### src/rtl/bus_pkg.sv
// Shared bus widths and scheduler state encoding.
package bus_pkg;

  localparam int unsigned BUS_ADDR_W = 32;
  localparam int unsigned BUS_DATA_W = 32;
  localparam int unsigned BUS_MASK_W = 4;

  typedef enum logic {
    IDLE = 1'b0,
    BUSY = 1'b1
  } sched_state_t;

endpackage

### src/rtl/rr_picker.sv
// Combinational round-robin picker: first requester after `last`, wrapping.
module rr_picker #(
  parameter int unsigned NUM_MASTERS = 3,
  parameter int unsigned IDX_W       = (NUM_MASTERS > 1) ? $clog2(NUM_MASTERS) : 1
) (
  input  logic [NUM_MASTERS-1:0] req_in,
  input  logic [IDX_W-1:0]       last_in,
  output logic                   valid_out,
  output logic [IDX_W-1:0]       index_out
);

  int unsigned cand;

  // Scan last+1 .. last+NUM_MASTERS modulo NUM_MASTERS; lowest offset wins.
  always_comb begin
    valid_out = 1'b0;
    index_out = '0;
    cand      = 0;
    for (int unsigned k = 1; k <= NUM_MASTERS; k++) begin
      cand = (32'(last_in) + k) % NUM_MASTERS;
      if (!valid_out && req_in[IDX_W'(cand)]) begin
        valid_out = 1'b1;
        index_out = IDX_W'(cand);
      end
    end
  end

endmodule

### src/rtl/bus_scheduler.sv
// Round-robin arbiter sharing the single memory bus, with slave timeout fault.
module bus_scheduler
  import bus_pkg::*;
#(
  parameter int unsigned NUM_MASTERS    = 3,
  parameter int unsigned TIMEOUT_CYCLES = 255
) (
  input  logic                             clk,
  input  logic                             reset_n,
  input  logic [BUS_ADDR_W*NUM_MASTERS-1:0] m_address_in,
  input  logic [NUM_MASTERS-1:0]            m_read_in,
  input  logic [NUM_MASTERS-1:0]            m_write_in,
  input  logic [BUS_MASK_W*NUM_MASTERS-1:0] m_write_mask_in,
  input  logic [BUS_DATA_W*NUM_MASTERS-1:0] m_write_value_in,
  output logic [BUS_DATA_W*NUM_MASTERS-1:0] m_read_value_out,
  output logic [NUM_MASTERS-1:0]            m_ready_out,
  output logic [NUM_MASTERS-1:0]            m_fault_out,
  output logic [BUS_ADDR_W-1:0]             address_out,
  output logic                              read_out,
  output logic                              write_out,
  output logic [BUS_MASK_W-1:0]             write_mask_out,
  output logic [BUS_DATA_W-1:0]             write_value_out,
  input  logic [BUS_DATA_W-1:0]             read_value_in,
  input  logic                              ready_in,
  input  logic                              fault_in,
  output logic                              busy_out
);

  localparam int unsigned IDX_W = (NUM_MASTERS > 1) ? $clog2(NUM_MASTERS) : 1;
  localparam int unsigned CNT_W = $clog2(TIMEOUT_CYCLES + 1);

  sched_state_t            state_q, state_d;
  logic [IDX_W-1:0]        grant_q, grant_d;
  logic [IDX_W-1:0]        last_q, last_d;
  logic [CNT_W-1:0]        tcount_q, tcount_d;

  logic [NUM_MASTERS-1:0]  req;
  logic                    pick_valid;
  logic [IDX_W-1:0]        pick_index;
  logic [NUM_MASTERS-1:0]  grant_oh;
  logic                    timeout;

  assign req     = m_read_in | m_write_in;
  assign timeout = (tcount_q == CNT_W'(TIMEOUT_CYCLES - 1));

  rr_picker #(
    .NUM_MASTERS (NUM_MASTERS),
    .IDX_W       (IDX_W)
  ) u_picker (
    .req_in    (req),
    .last_in   (last_q),
    .valid_out (pick_valid),
    .index_out (pick_index)
  );

  // State and bookkeeping registers; last starts at the top index so master 0 wins first.
  always_ff @(posedge clk or negedge reset_n) begin
    if (!reset_n) begin
      state_q  <= IDLE;
      grant_q  <= '0;
      last_q   <= IDX_W'(NUM_MASTERS - 1);
      tcount_q <= '0;
    end else begin
      state_q  <= state_d;
      grant_q  <= grant_d;
      last_q   <= last_d;
      tcount_q <= tcount_d;
    end
  end

  // Next-state and bus routing; all outputs quiet outside BUSY.
  always_comb begin
    state_d          = state_q;
    grant_d          = grant_q;
    last_d           = last_q;
    tcount_d         = tcount_q;
    grant_oh         = '0;
    address_out      = '0;
    read_out         = 1'b0;
    write_out        = 1'b0;
    write_mask_out   = '0;
    write_value_out  = '0;
    m_read_value_out = '0;
    m_ready_out      = '0;
    m_fault_out      = '0;
    busy_out         = 1'b0;

    case (state_q)
      IDLE: begin
        if (pick_valid) begin
          grant_d  = pick_index;
          last_d   = pick_index;
          tcount_d = '0;
          state_d  = BUSY;
        end
      end
      BUSY: begin
        busy_out = 1'b1;
        for (int unsigned i = 0; i < NUM_MASTERS; i++) begin
          if (IDX_W'(i) == grant_q) begin
            grant_oh[i]     = 1'b1;
            address_out     = m_address_in[i*BUS_ADDR_W +: BUS_ADDR_W];
            read_out        = m_read_in[i];
            write_out       = m_write_in[i];
            write_mask_out  = m_write_mask_in[i*BUS_MASK_W +: BUS_MASK_W];
            write_value_out = m_write_value_in[i*BUS_DATA_W +: BUS_DATA_W];
            m_read_value_out[i*BUS_DATA_W +: BUS_DATA_W] = read_value_in;
          end
        end
        if (ready_in) begin
          m_ready_out = grant_oh;
          m_fault_out = fault_in ? grant_oh : '0;
          state_d     = IDLE;
        end else if (timeout) begin
          // Silent slave: withdraw the strobes and report a fault to the master.
          read_out         = 1'b0;
          write_out        = 1'b0;
          write_mask_out   = '0;
          m_read_value_out = '0;
          m_ready_out      = grant_oh;
          m_fault_out      = grant_oh;
          state_d          = IDLE;
        end else begin
          tcount_d = tcount_q + CNT_W'(1);
        end
      end
      default: state_d = IDLE;
    endcase
  end

endmodule
### config.mk
export PLATFORM = ihp-sg13g2
export DESIGN_NAME = bus_scheduler
export DESIGN_NICKNAME = d
export VERILOG_FILES = /design/src/rtl/bus_pkg.sv /design/src/rtl/rr_picker.sv /design/src/rtl/bus_scheduler.sv
export SDC_FILE = /design/constraint.sdc
export NUM_CORES = 1
export LEC_CHECK = 0
export BUFFER_PORTS_ARGS = -buffer_cell sg13g2_buf_2
export CORE_ASPECT_RATIO = 0.75
export CORE_MARGIN = 20
export CORE_UTILIZATION = 37
export CTS_CLUSTER_SIZE = 5
export DETAILED_ROUTE_END_ITERATION = 6
export PLACE_DENSITY_LB_ADDON = 0.15
export SKIP_LAST_GASP = 1
export SLEW_MARGIN = 20
export SYNTH_ARGS = -nofsm -noshare
export SYNTH_HDL_FRONTEND = slang
export SYNTH_HIERARCHICAL = 1
export SYNTH_SLANG_ARGS = --single-unit
### constraint.sdc
create_clock -name clk -period 1.05 [get_ports clk]
set_input_delay 0 -clock clk [delete_from_list [all_inputs] [get_ports clk]]
set_output_delay 0 -clock clk [all_outputs]
set_load 0.01 [all_outputs]
### ihp-sg13g2_excerpts/config.mk
# From ihp-sg13g2/config.mk (excerpt)
# A value set with ?= is a default, which the design's own settings replace.
export DONT_USE_CELLS += \
sg13g2_lgcp_1 \
sg13g2_sighold \
sg13g2_slgcp_1 \
sg13g2_dfrbp_2
export CORE_MARGIN ?= 17.5
export PLACE_DENSITY ?= 0.65
export MIN_ROUTING_LAYER    ?= Metal2
export MAX_ROUTING_LAYER    ?= Metal5
### ihp-sg13g2_excerpts/tech.lef
# From ihp-sg13g2/lef/sg13g2_tech.lef (excerpt)
LAYER Metal2
  TYPE ROUTING ;
  DIRECTION VERTICAL ;
  PITCH 0.48 ;
  WIDTH 0.20 ;
END Metal2
LAYER Metal3
  TYPE ROUTING ;
  DIRECTION HORIZONTAL ;
  PITCH 0.42 ;
  WIDTH 0.20 ;
END Metal3
LAYER Metal4
  TYPE ROUTING ;
  DIRECTION VERTICAL ;
  PITCH 0.48 ;
  WIDTH 0.20 ;
END Metal4
LAYER Metal5
  TYPE ROUTING ;
  DIRECTION HORIZONTAL ;
  PITCH 0.42 ;
  WIDTH 0.20 ;
END Metal5
# From ihp-sg13g2/lef/sg13g2_stdcell.lef (excerpt)
SITE CoreSite
  CLASS CORE ;
  SIZE 0.48 BY 3.78 ;
END CoreSite
### ihp-sg13g2_excerpts/setRC.tcl
# From ihp-sg13g2/setRC.tcl (excerpt)
# Resistance in kohm and capacitance in pF, per um of wire. Final timing uses extracted values instead.
set_layer_rc -layer Metal2 -resistance 2.53519E-03 -capacitance 1.69121E-04
set_layer_rc -layer Metal3 -resistance 1.54329E-03 -capacitance 1.82832E-04
set_layer_rc -layer Metal4 -resistance 6.31424E-04 -capacitance 1.66454E-04
set_layer_rc -layer Metal5 -resistance 6.84051E-04 -capacitance 8.57431E-05
set_wire_rc -signal -resistance 2.07259E-03 -capacitance 1.73072E-04
set_wire_rc -clock -resistance 2.48603E-03 -capacitance 1.44812E-04
### ihp-sg13g2_excerpts/cells.lib
/* Parts of the Liberty data used for synthesis and timing (excerpt, values as in the source). It
   holds, for a selection of cell families, the type with the most instances after synthesis. Some
   cells of the worst setup path after synthesis are included. Delay tables are given for some arcs
   of that path. The other tables are samples, cut to their first index points. Other cells,
   attributes and tables are omitted. */
/* ihp-sg13g2/lib/sg13g2_stdcell_typ_1p20V_25C.lib */
library (sg13g2_stdcell_typ_1p20V_25C) {
  delay_model : table_lookup;
  capacitive_load_unit (1,pf);
  leakage_power_unit : "1pW";
  time_unit : "1ns";
  voltage_unit : "1V";
  nom_temperature : 25;
  nom_voltage : 1.2;
  operating_conditions (sg13g2_stdcell_typ_1p20V_25C) {
    process : 1;
    temperature : 25;
    voltage : 1.2;
  }
  power_lut_template (POWER_7x7ds1) {
    variable_1 : input_transition_time;
    variable_2 : total_output_net_capacitance;
  }
  lu_table_template (TIMING_DELAY_7x7ds1) {
    variable_1 : input_net_transition;
    variable_2 : total_output_net_capacitance;
  }
  cell (sg13g2_a22oi_1) {
    area : 10.8486;
    cell_leakage_power : 138.865;
    pin (Y) {
      direction : "output";
      function : "!((A1*A2)+(B1*B2))";
      max_capacitance : 0.3;
    }
    pin (A1) {
      direction : "input";
      capacitance : 0.00310361;
      rise_capacitance : 0.00308057;
      fall_capacitance : 0.00312665;
    }
    pin (A2) {
      direction : "input";
      capacitance : 0.00309569;
      rise_capacitance : 0.00314706;
      fall_capacitance : 0.00304433;
    }
    pin (B1) {
      direction : "input";
      capacitance : 0.00303787;
      rise_capacitance : 0.00317505;
      fall_capacitance : 0.0029007;
    }
    pin (B2) {
      direction : "input";
      capacitance : 0.00301539;
      rise_capacitance : 0.00307879;
      fall_capacitance : 0.002952;
    }
  }
  cell (sg13g2_buf_1) {
    area : 7.2576;
    cell_leakage_power : 110.317;
    pin (X) {
      direction : "output";
      function : "A";
      max_capacitance : 0.3;
      timing () {
        related_pin : "A";
        timing_sense : positive_unate;
        timing_type : combinational;
        cell_fall (TIMING_DELAY_7x7ds1) {
          index_1 ("0.0186, 0.0966, 0.174, 0.3294, 0.6408, 1.263, 2.5074");
          index_2 ("0.001, 0.0234, 0.039, 0.0648, 0.108, 0.18, 0.3");
          values ( \
            "0.0526983, 0.107891, 0.142774, 0.200168, 0.296146, 0.455843, 0.722237", \
            "0.0854813, 0.142136, 0.177085, 0.234525, 0.330515, 0.491617, 0.756459", \
            "0.105421, 0.163464, 0.198522, 0.256115, 0.352066, 0.511884, 0.778005", \
            "0.132725, 0.194589, 0.229552, 0.287209, 0.383192, 0.54323, 0.809102", \
            "0.16867, 0.237272, 0.27227, 0.32979, 0.425438, 0.585066, 0.851331", \
            "0.212305, 0.292907, 0.329177, 0.387075, 0.482603, 0.641712, 0.908017", \
            "0.262584, 0.362418, 0.402889, 0.463657, 0.559591, 0.719389, 0.985341" \
          );
        }
      }
    }
    pin (A) {
      direction : "input";
      capacitance : 0.00226339;
      rise_capacitance : 0.00229273;
      fall_capacitance : 0.00223405;
    }
  }
  cell (sg13g2_mux2_1) {
    area : 18.144;
    cell_leakage_power : 246.339;
    pin (X) {
      direction : "output";
      function : "(!S*A0)+(S*A1)";
      max_capacitance : 0.3;
      internal_power () {
        related_pin : "S";
        rise_power (POWER_7x7ds1) {
          index_1 ("0.0186, 0.0966");
          index_2 ("0.001, 0.0234, 0.039");
          values ( \
            "0.00907677, 0.00945737, 0.00948487", \
            "0.00898543, 0.00934673, 0.00940513" \
          );
        }
      }
    }
    pin (A0) {
      direction : "input";
      capacitance : 0.00278055;
      rise_capacitance : 0.00282301;
      fall_capacitance : 0.00273808;
    }
    pin (A1) {
      direction : "input";
      capacitance : 0.00288461;
      rise_capacitance : 0.0029269;
      fall_capacitance : 0.00284232;
    }
    pin (S) {
      direction : "input";
      capacitance : 0.00505031;
      rise_capacitance : 0.00509659;
      fall_capacitance : 0.00500403;
    }
  }
  cell (sg13g2_nand4_1) {
    area : 10.8864;
    pin (Y) {
      direction : "output";
      function : "!(A*B*C*D)";
      max_capacitance : 0.3;
      timing () {
        related_pin : "D";
        timing_sense : negative_unate;
        timing_type : combinational;
        cell_fall (TIMING_DELAY_7x7ds1) {
          index_1 ("0.0186, 0.0966, 0.174, 0.3294, 0.6408, 1.263, 2.5074");
          index_2 ("0.001, 0.0234, 0.039, 0.0648, 0.108, 0.18, 0.3");
          values ( \
            "0.0829563, 0.26089, 0.383439, 0.585524, 0.924268, 1.4886, 2.429", \
            "0.108794, 0.289985, 0.412895, 0.615797, 0.954387, 1.51909, 2.45905", \
            "0.1265, 0.313436, 0.436884, 0.639755, 0.978807, 1.54337, 2.48389", \
            "0.15249, 0.354015, 0.480567, 0.684932, 1.02435, 1.58912, 2.53059", \
            "0.187634, 0.422377, 0.557601, 0.77073, 1.11463, 1.68012, 2.62139", \
            "0.228723, 0.531543, 0.685669, 0.918641, 1.28188, 1.86062, 2.80524", \
            "0.284925, 0.693449, 0.885356, 1.15815, 1.56272, 2.18255, 3.1595" \
          );
        }
      }
    }
    pin (A) {
      direction : "input";
      capacitance : 0.00287103;
      rise_capacitance : 0.00290247;
      fall_capacitance : 0.00283958;
    }
    pin (B) {
      direction : "input";
      capacitance : 0.00301034;
      rise_capacitance : 0.00310698;
      fall_capacitance : 0.00291369;
    }
    pin (C) {
      direction : "input";
      capacitance : 0.00302907;
      rise_capacitance : 0.00313842;
      fall_capacitance : 0.00291972;
    }
    pin (D) {
      direction : "input";
      capacitance : 0.00299934;
      rise_capacitance : 0.00312127;
      fall_capacitance : 0.00287742;
    }
  }
  cell (sg13g2_nor3_1) {
    area : 9.072;
    cell_leakage_power : 95.0841;
    pin (Y) {
      direction : "output";
      function : "!(A+B+C)";
      max_capacitance : 0.3;
      internal_power () {
        related_pin : "C";
        rise_power (POWER_7x7ds1) {
          index_1 ("0.0186, 0.0966, 0.174");
          index_2 ("0.001, 0.0234");
          values ( \
            "0.00333837, 0.00370559", \
            "0.00318666, 0.00346449", \
            "0.00331901, 0.00340182" \
          );
        }
      }
    }
    pin (A) {
      direction : "input";
      capacitance : 0.00301098;
      rise_capacitance : 0.00297013;
      fall_capacitance : 0.00305182;
    }
    pin (B) {
      direction : "input";
      capacitance : 0.00302226;
      rise_capacitance : 0.00301265;
      fall_capacitance : 0.00303188;
    }
    pin (C) {
      direction : "input";
      capacitance : 0.00289876;
      rise_capacitance : 0.00297618;
      fall_capacitance : 0.00282134;
    }
  }
}
Use of the excerpt's cells after synthesis
{ "synth_cell_usage": {"columns": ["lib_cell", "n", "total_area_um2"], "rows": [
  ["nor3_1", 106, 961.6],
  ["mux2_1", 75, 1360.8],
  ["a22oi_1", 70, 759.4],
  ["buf_1", 46, 333.8],
  ["nand4_1", 1, 10.9],
  ["other types (22)", 190, 2090.2],
  ["all cells", 488, 5516.8]
]} }

Cell delays on the worst setup path before layout
OpenSTA, ideal clock, no wires.
{ "synth_path_start": {"path_type": "register to output", "launch_clock_arrival_ns": 0.0000} }
{ "synth_path_arcs": {"columns": ["lib_cell", "pins", "edges", "in_slew_ns", "fanout", "load_cap_pF", "cell_delay_ns", "t_out_ns"], "rows": [
  ["dfrbpq_1", "CLK -> Q", "rise -> rise", 0.0000, 5, 0.0150, 0.1882, 0.1882],
  ["nand4_1", "D -> Y", "rise -> fall", 0.0711, 1, 0.0022, 0.1103, 0.2984],
  ["buf_1", "A -> X", "fall -> fall", 0.0678, 5, 0.0169, 0.1132, 0.4116],
  ["nor4_2", "B -> Y", "fall -> rise", 0.0615, 3, 0.0140, 0.1988, 0.6104],
  ["buf_8", "A -> X", "rise -> rise", 0.1823, 10, 0.0757, 0.1508, 0.7611],
  ["buf_8", "A -> X", "rise -> rise", 0.0563, 10, 0.0301, 0.0856, 0.8468],
  ["nor3_1", "B -> Y", "rise -> fall", 0.0301, 1, 0.0100, 0.0525, 0.8992]
]} }
{ "synth_path_end": {"t_arrival_ns": 0.8992, "t_required_ns": 1.0500, "setup_slack_ns": 0.1508} }

==> flow_metrics.env <==
export IMPL_antenna_found_initial=0
export IMPL_irDropWorstVdd_mv=26.9
export IMPL_fin_crit_sh_pct=105
export IMPL_power_share_clock_pct=3.4
export IMPL_via_per_inst=5.81
export IMPL_combPwrFrac_pct=87.5
export IMPL_tap_cells=0
export IMPL_synth_distinct_cells=27
export IMPL_switchingPower_mw=4.26
export IMPL_synthFlopType="dfrbpq_1"
export IMPL_slew_headroom_pct=89.7
export IMPL_crit_path_end="m_read_value_out[4]"
export IMPL_grt_pass1_wl_mm=43.3
export IMPL_period_minus_slack_ns=1.10
export IMPL_violations="setup timing"
export IMPL_p_total_mw=9.33
export IMPL_num_io_pins=419
export IMPL_dpl_cell_count=956
export IMPL_die_w_um=181
export IMPL_grt_max_degree=9
export IMPL_ys_seq_area_share_pct=10.7
export IMPL_max_freq_mhz=911
export IMPL_port_buffers=418
export IMPL_grt_pass1_vias=5323
export IMPL_area_delta_synth_final_pct=98.8
export IMPL_regToRegEndpoint="tcount_q[7]"
export IMPL_routedWlPerCell_um=32.0
export IMPL_track_usage_pct=14.7
export IMPL_reg2reg_depth=5
export IMPL_worstSetupEndpointType="primary output"
export IMPL_setup_worst_path_class="flip-flop to primary output"
export IMPL_coreArea_mm2=0.0144
export IMPL_num_rows=27
export IMPL_drv_fanout=0
export IMPL_r2r_start="tcount_q[4]"
export IMPL_num_antenna_cells=0
export IMPL_die_area_mm2=0.0264
export IMPL_hpwlAfterDp_mm=26.6
export IMPL_ys_ff_latch=12
export IMPL_powerDensity_mw_per_mm2=851
export IMPL_cp_max_fo=8
export IMPL_yosysMostFrequentCell="nor3_1"
export IMPL_die_h_um=146
export IMPL_hold_path_class="input pin to async pin"
export IMPL_tightestPinTransition_ns=0.259
export IMPL_drv_cap=0
export IMPL_rsz0062_at_grt="true"
export IMPL_cts_sinks=12
export IMPL_ys_top_cells_by_area="mux2_1 (25%), nor3_1 (17%), a22oi_1 (14%)"
export IMPL_cts_made_buffers=3
export IMPL_cp_arrival_ns=1.10
export IMPL_post_synth_cell_area_avg_um2=11.3
export IMPL_vias=5679
export IMPL_syn_instance_count=488
export IMPL_finalInstanceArea_mm2=0.0110
export IMPL_syn_nets=734
export IMPL_htree_levels=1
export IMPL_leakage_nw=325
export IMPL_final_cells=977
export IMPL_clk_latency_ns=0.13
export IMPL_cp_start_kind="flip-flop"
export IMPL_power_frac_seq_pct=9.1
export IMPL_dr_pass1_iters=5
export IMPL_synth_area_mm2=0.00552
export IMPL_swShare_pct=45.7
export IMPL_synth_top_cell_area_share_pct=24.7
export IMPL_r2r_setup_slack_ns=0.03
export IMPL_yosys_area_top_type="mux2_1"
export IMPL_p_int_mw=5.07
export IMPL_synth_top_cells_by_count="nor3_1 (106), mux2_1 (75), a22oi_1 (70)"
export IMPL_crit_required_ns=1.05
export IMPL_final_antenna_net_count=0
export IMPL_drive_gt1_share_pct=56.3
export IMPL_final_util_pct=76.4
export IMPL_path_clk_slew_ns=0.03
export IMPL_place_area_mm2=0.00985
export IMPL_crit_start="grant_q[1]"
export IMPL_gp_congestion=0.740
export IMPL_grt_overflow=0
export IMPL_drtIter0Drc=496
export IMPL_hold_violations=0
export IMPL_fin_nets=1225
export IMPL_slew_violations=0
export IMPL_yosysWarnings=4
export IMPL_clockBufferDepth=2
export IMPL_worst_slack_ns=-0.0482
export IMPL_root_buffer="buf_8"
export IMPL_outcome="complete, but fails checks"
export IMPL_start_util_pct=38.5
export IMPL_setup_violations=71
export IMPL_skew_ns=0.00135
export IMPL_hold_slack_ns=0.0790
export IMPL_drc_errors=0
export IMPL_finalWirelength_mm=31.2
export IMPL_cts_tree="built"
-- cell families after synthesis --
group	after synthesis	synth area share, %
xor gates and xnor gates	2	0.526
AOI/OAI and AO/OA	87	16.8
buffers and inverters	104	15.0
muxes	75	24.7
DFF	12	10.7
and+or+nand+nor	208	32.3
-- worst min path at each step --
| stage | end | slack [ns] | depth (start not counted) | startpoint |
|---|---|---|---|---|
| finish | tcount_q[7] | 0.08 | 1 | reset_n |
| global route | tcount_q[7] | 0.08 | 1 | reset_n |
| CTS | tcount_q[7] | 0.08 | 1 | reset_n |
| detailed placement | tcount_q[7] | 0.21 | 1 | reset_n |
| global placement | tcount_q[2] | 0.21 | 1 | reset_n |
| floorplan | grant_q[0] | 0.1 | 0 | reset_n |
-- repair_timing --
action                     CTS  global route
resized for setup           75            55
setup buffers                1            18
setup endpoints to repair  154           162
pin swaps                   28            15
hold buffers                 0             0
gates cloned                 0             0
-- critical path: stages, from the launching register on --
cell	delay, ns
dfrbpq_2	0.21
buf_1	0.08
nor2b_2	0.08
nand2_2	0.08
buf_4	0.11
buf_2	0.12
nor3_1	0.15
buf_2	0.14
-- placed cells by master (no fill, tap or decap), types with 4 or more instances in the layout --
cell type and n:
nor2_1 68, o21ai_1 6, buf_4 7, nand3_1 5, a21oi_1 4, mux2_1 75
nor3_2 39, dfrbpq_1 8, or2_1 5, inv_1 44, buf_16 12, buf_1 53
a22oi_1 70, dfrbpq_2 4, nor3_1 67, buf_8 24, a21oi_2 4, nand2b_1 4
buf_2 452
-- per-layer routing --
| metal | part of all wire [%] | track usage, % | up-vias | routed length (um) |
|---|---|---|---|---|
| Metal5 | 0.016 | 0 | - | 5 |
| Metal4 | 5.6 | 0.274 | 3 | 1740 |
| Metal3 | 43 | 22.3 | 261 | 13400 |
| Metal2 | 52 | 38.3 | 2690 | 16100 |
| Metal1 | - | - | 2725 | - |
-- area by class of cell --
cell class              instances  area (um2)
repair buffers                545        5630
multi-input cells             372        4430
fillers                       662        3380
flip-flops and latches         12         595
inverters                      45         247
clock buffers                   3        70.8
-- state kept, by name, summed over array words and instances, names as in the netlist --
name / cells
grant_q: 2
state_q: 1
last_q: 1
tcount_q: 8
-- power groups by stage --
stage | logic, mW | registers [mW] | clock network [mW]
2_1_floorplan | 3.62 | 0.820 | 0
3_3_place_gp | 7.03 | 0.837 | 0
3_5_place_dp | 7.13 | 0.841 | 0
4_1_cts | 7.44 | 0.851 | 0.320
5_1_grt | 8.67 | 0.856 | 0.337
6_report | 8.17 | 0.847 | 0.317
-- metrics by stage --
step           setup WS [ns]  setup TNS, ns
3_5_place_dp         0.00712              0
4_1_cts              -0.0394          -1.42
6_report             -0.0482         -0.836
3_3_place_gp          0.0391              0
2_1_floorplan          0.151              0
5_1_grt              -0.0931          -5.43
Power figures use the tool's default switching activity.
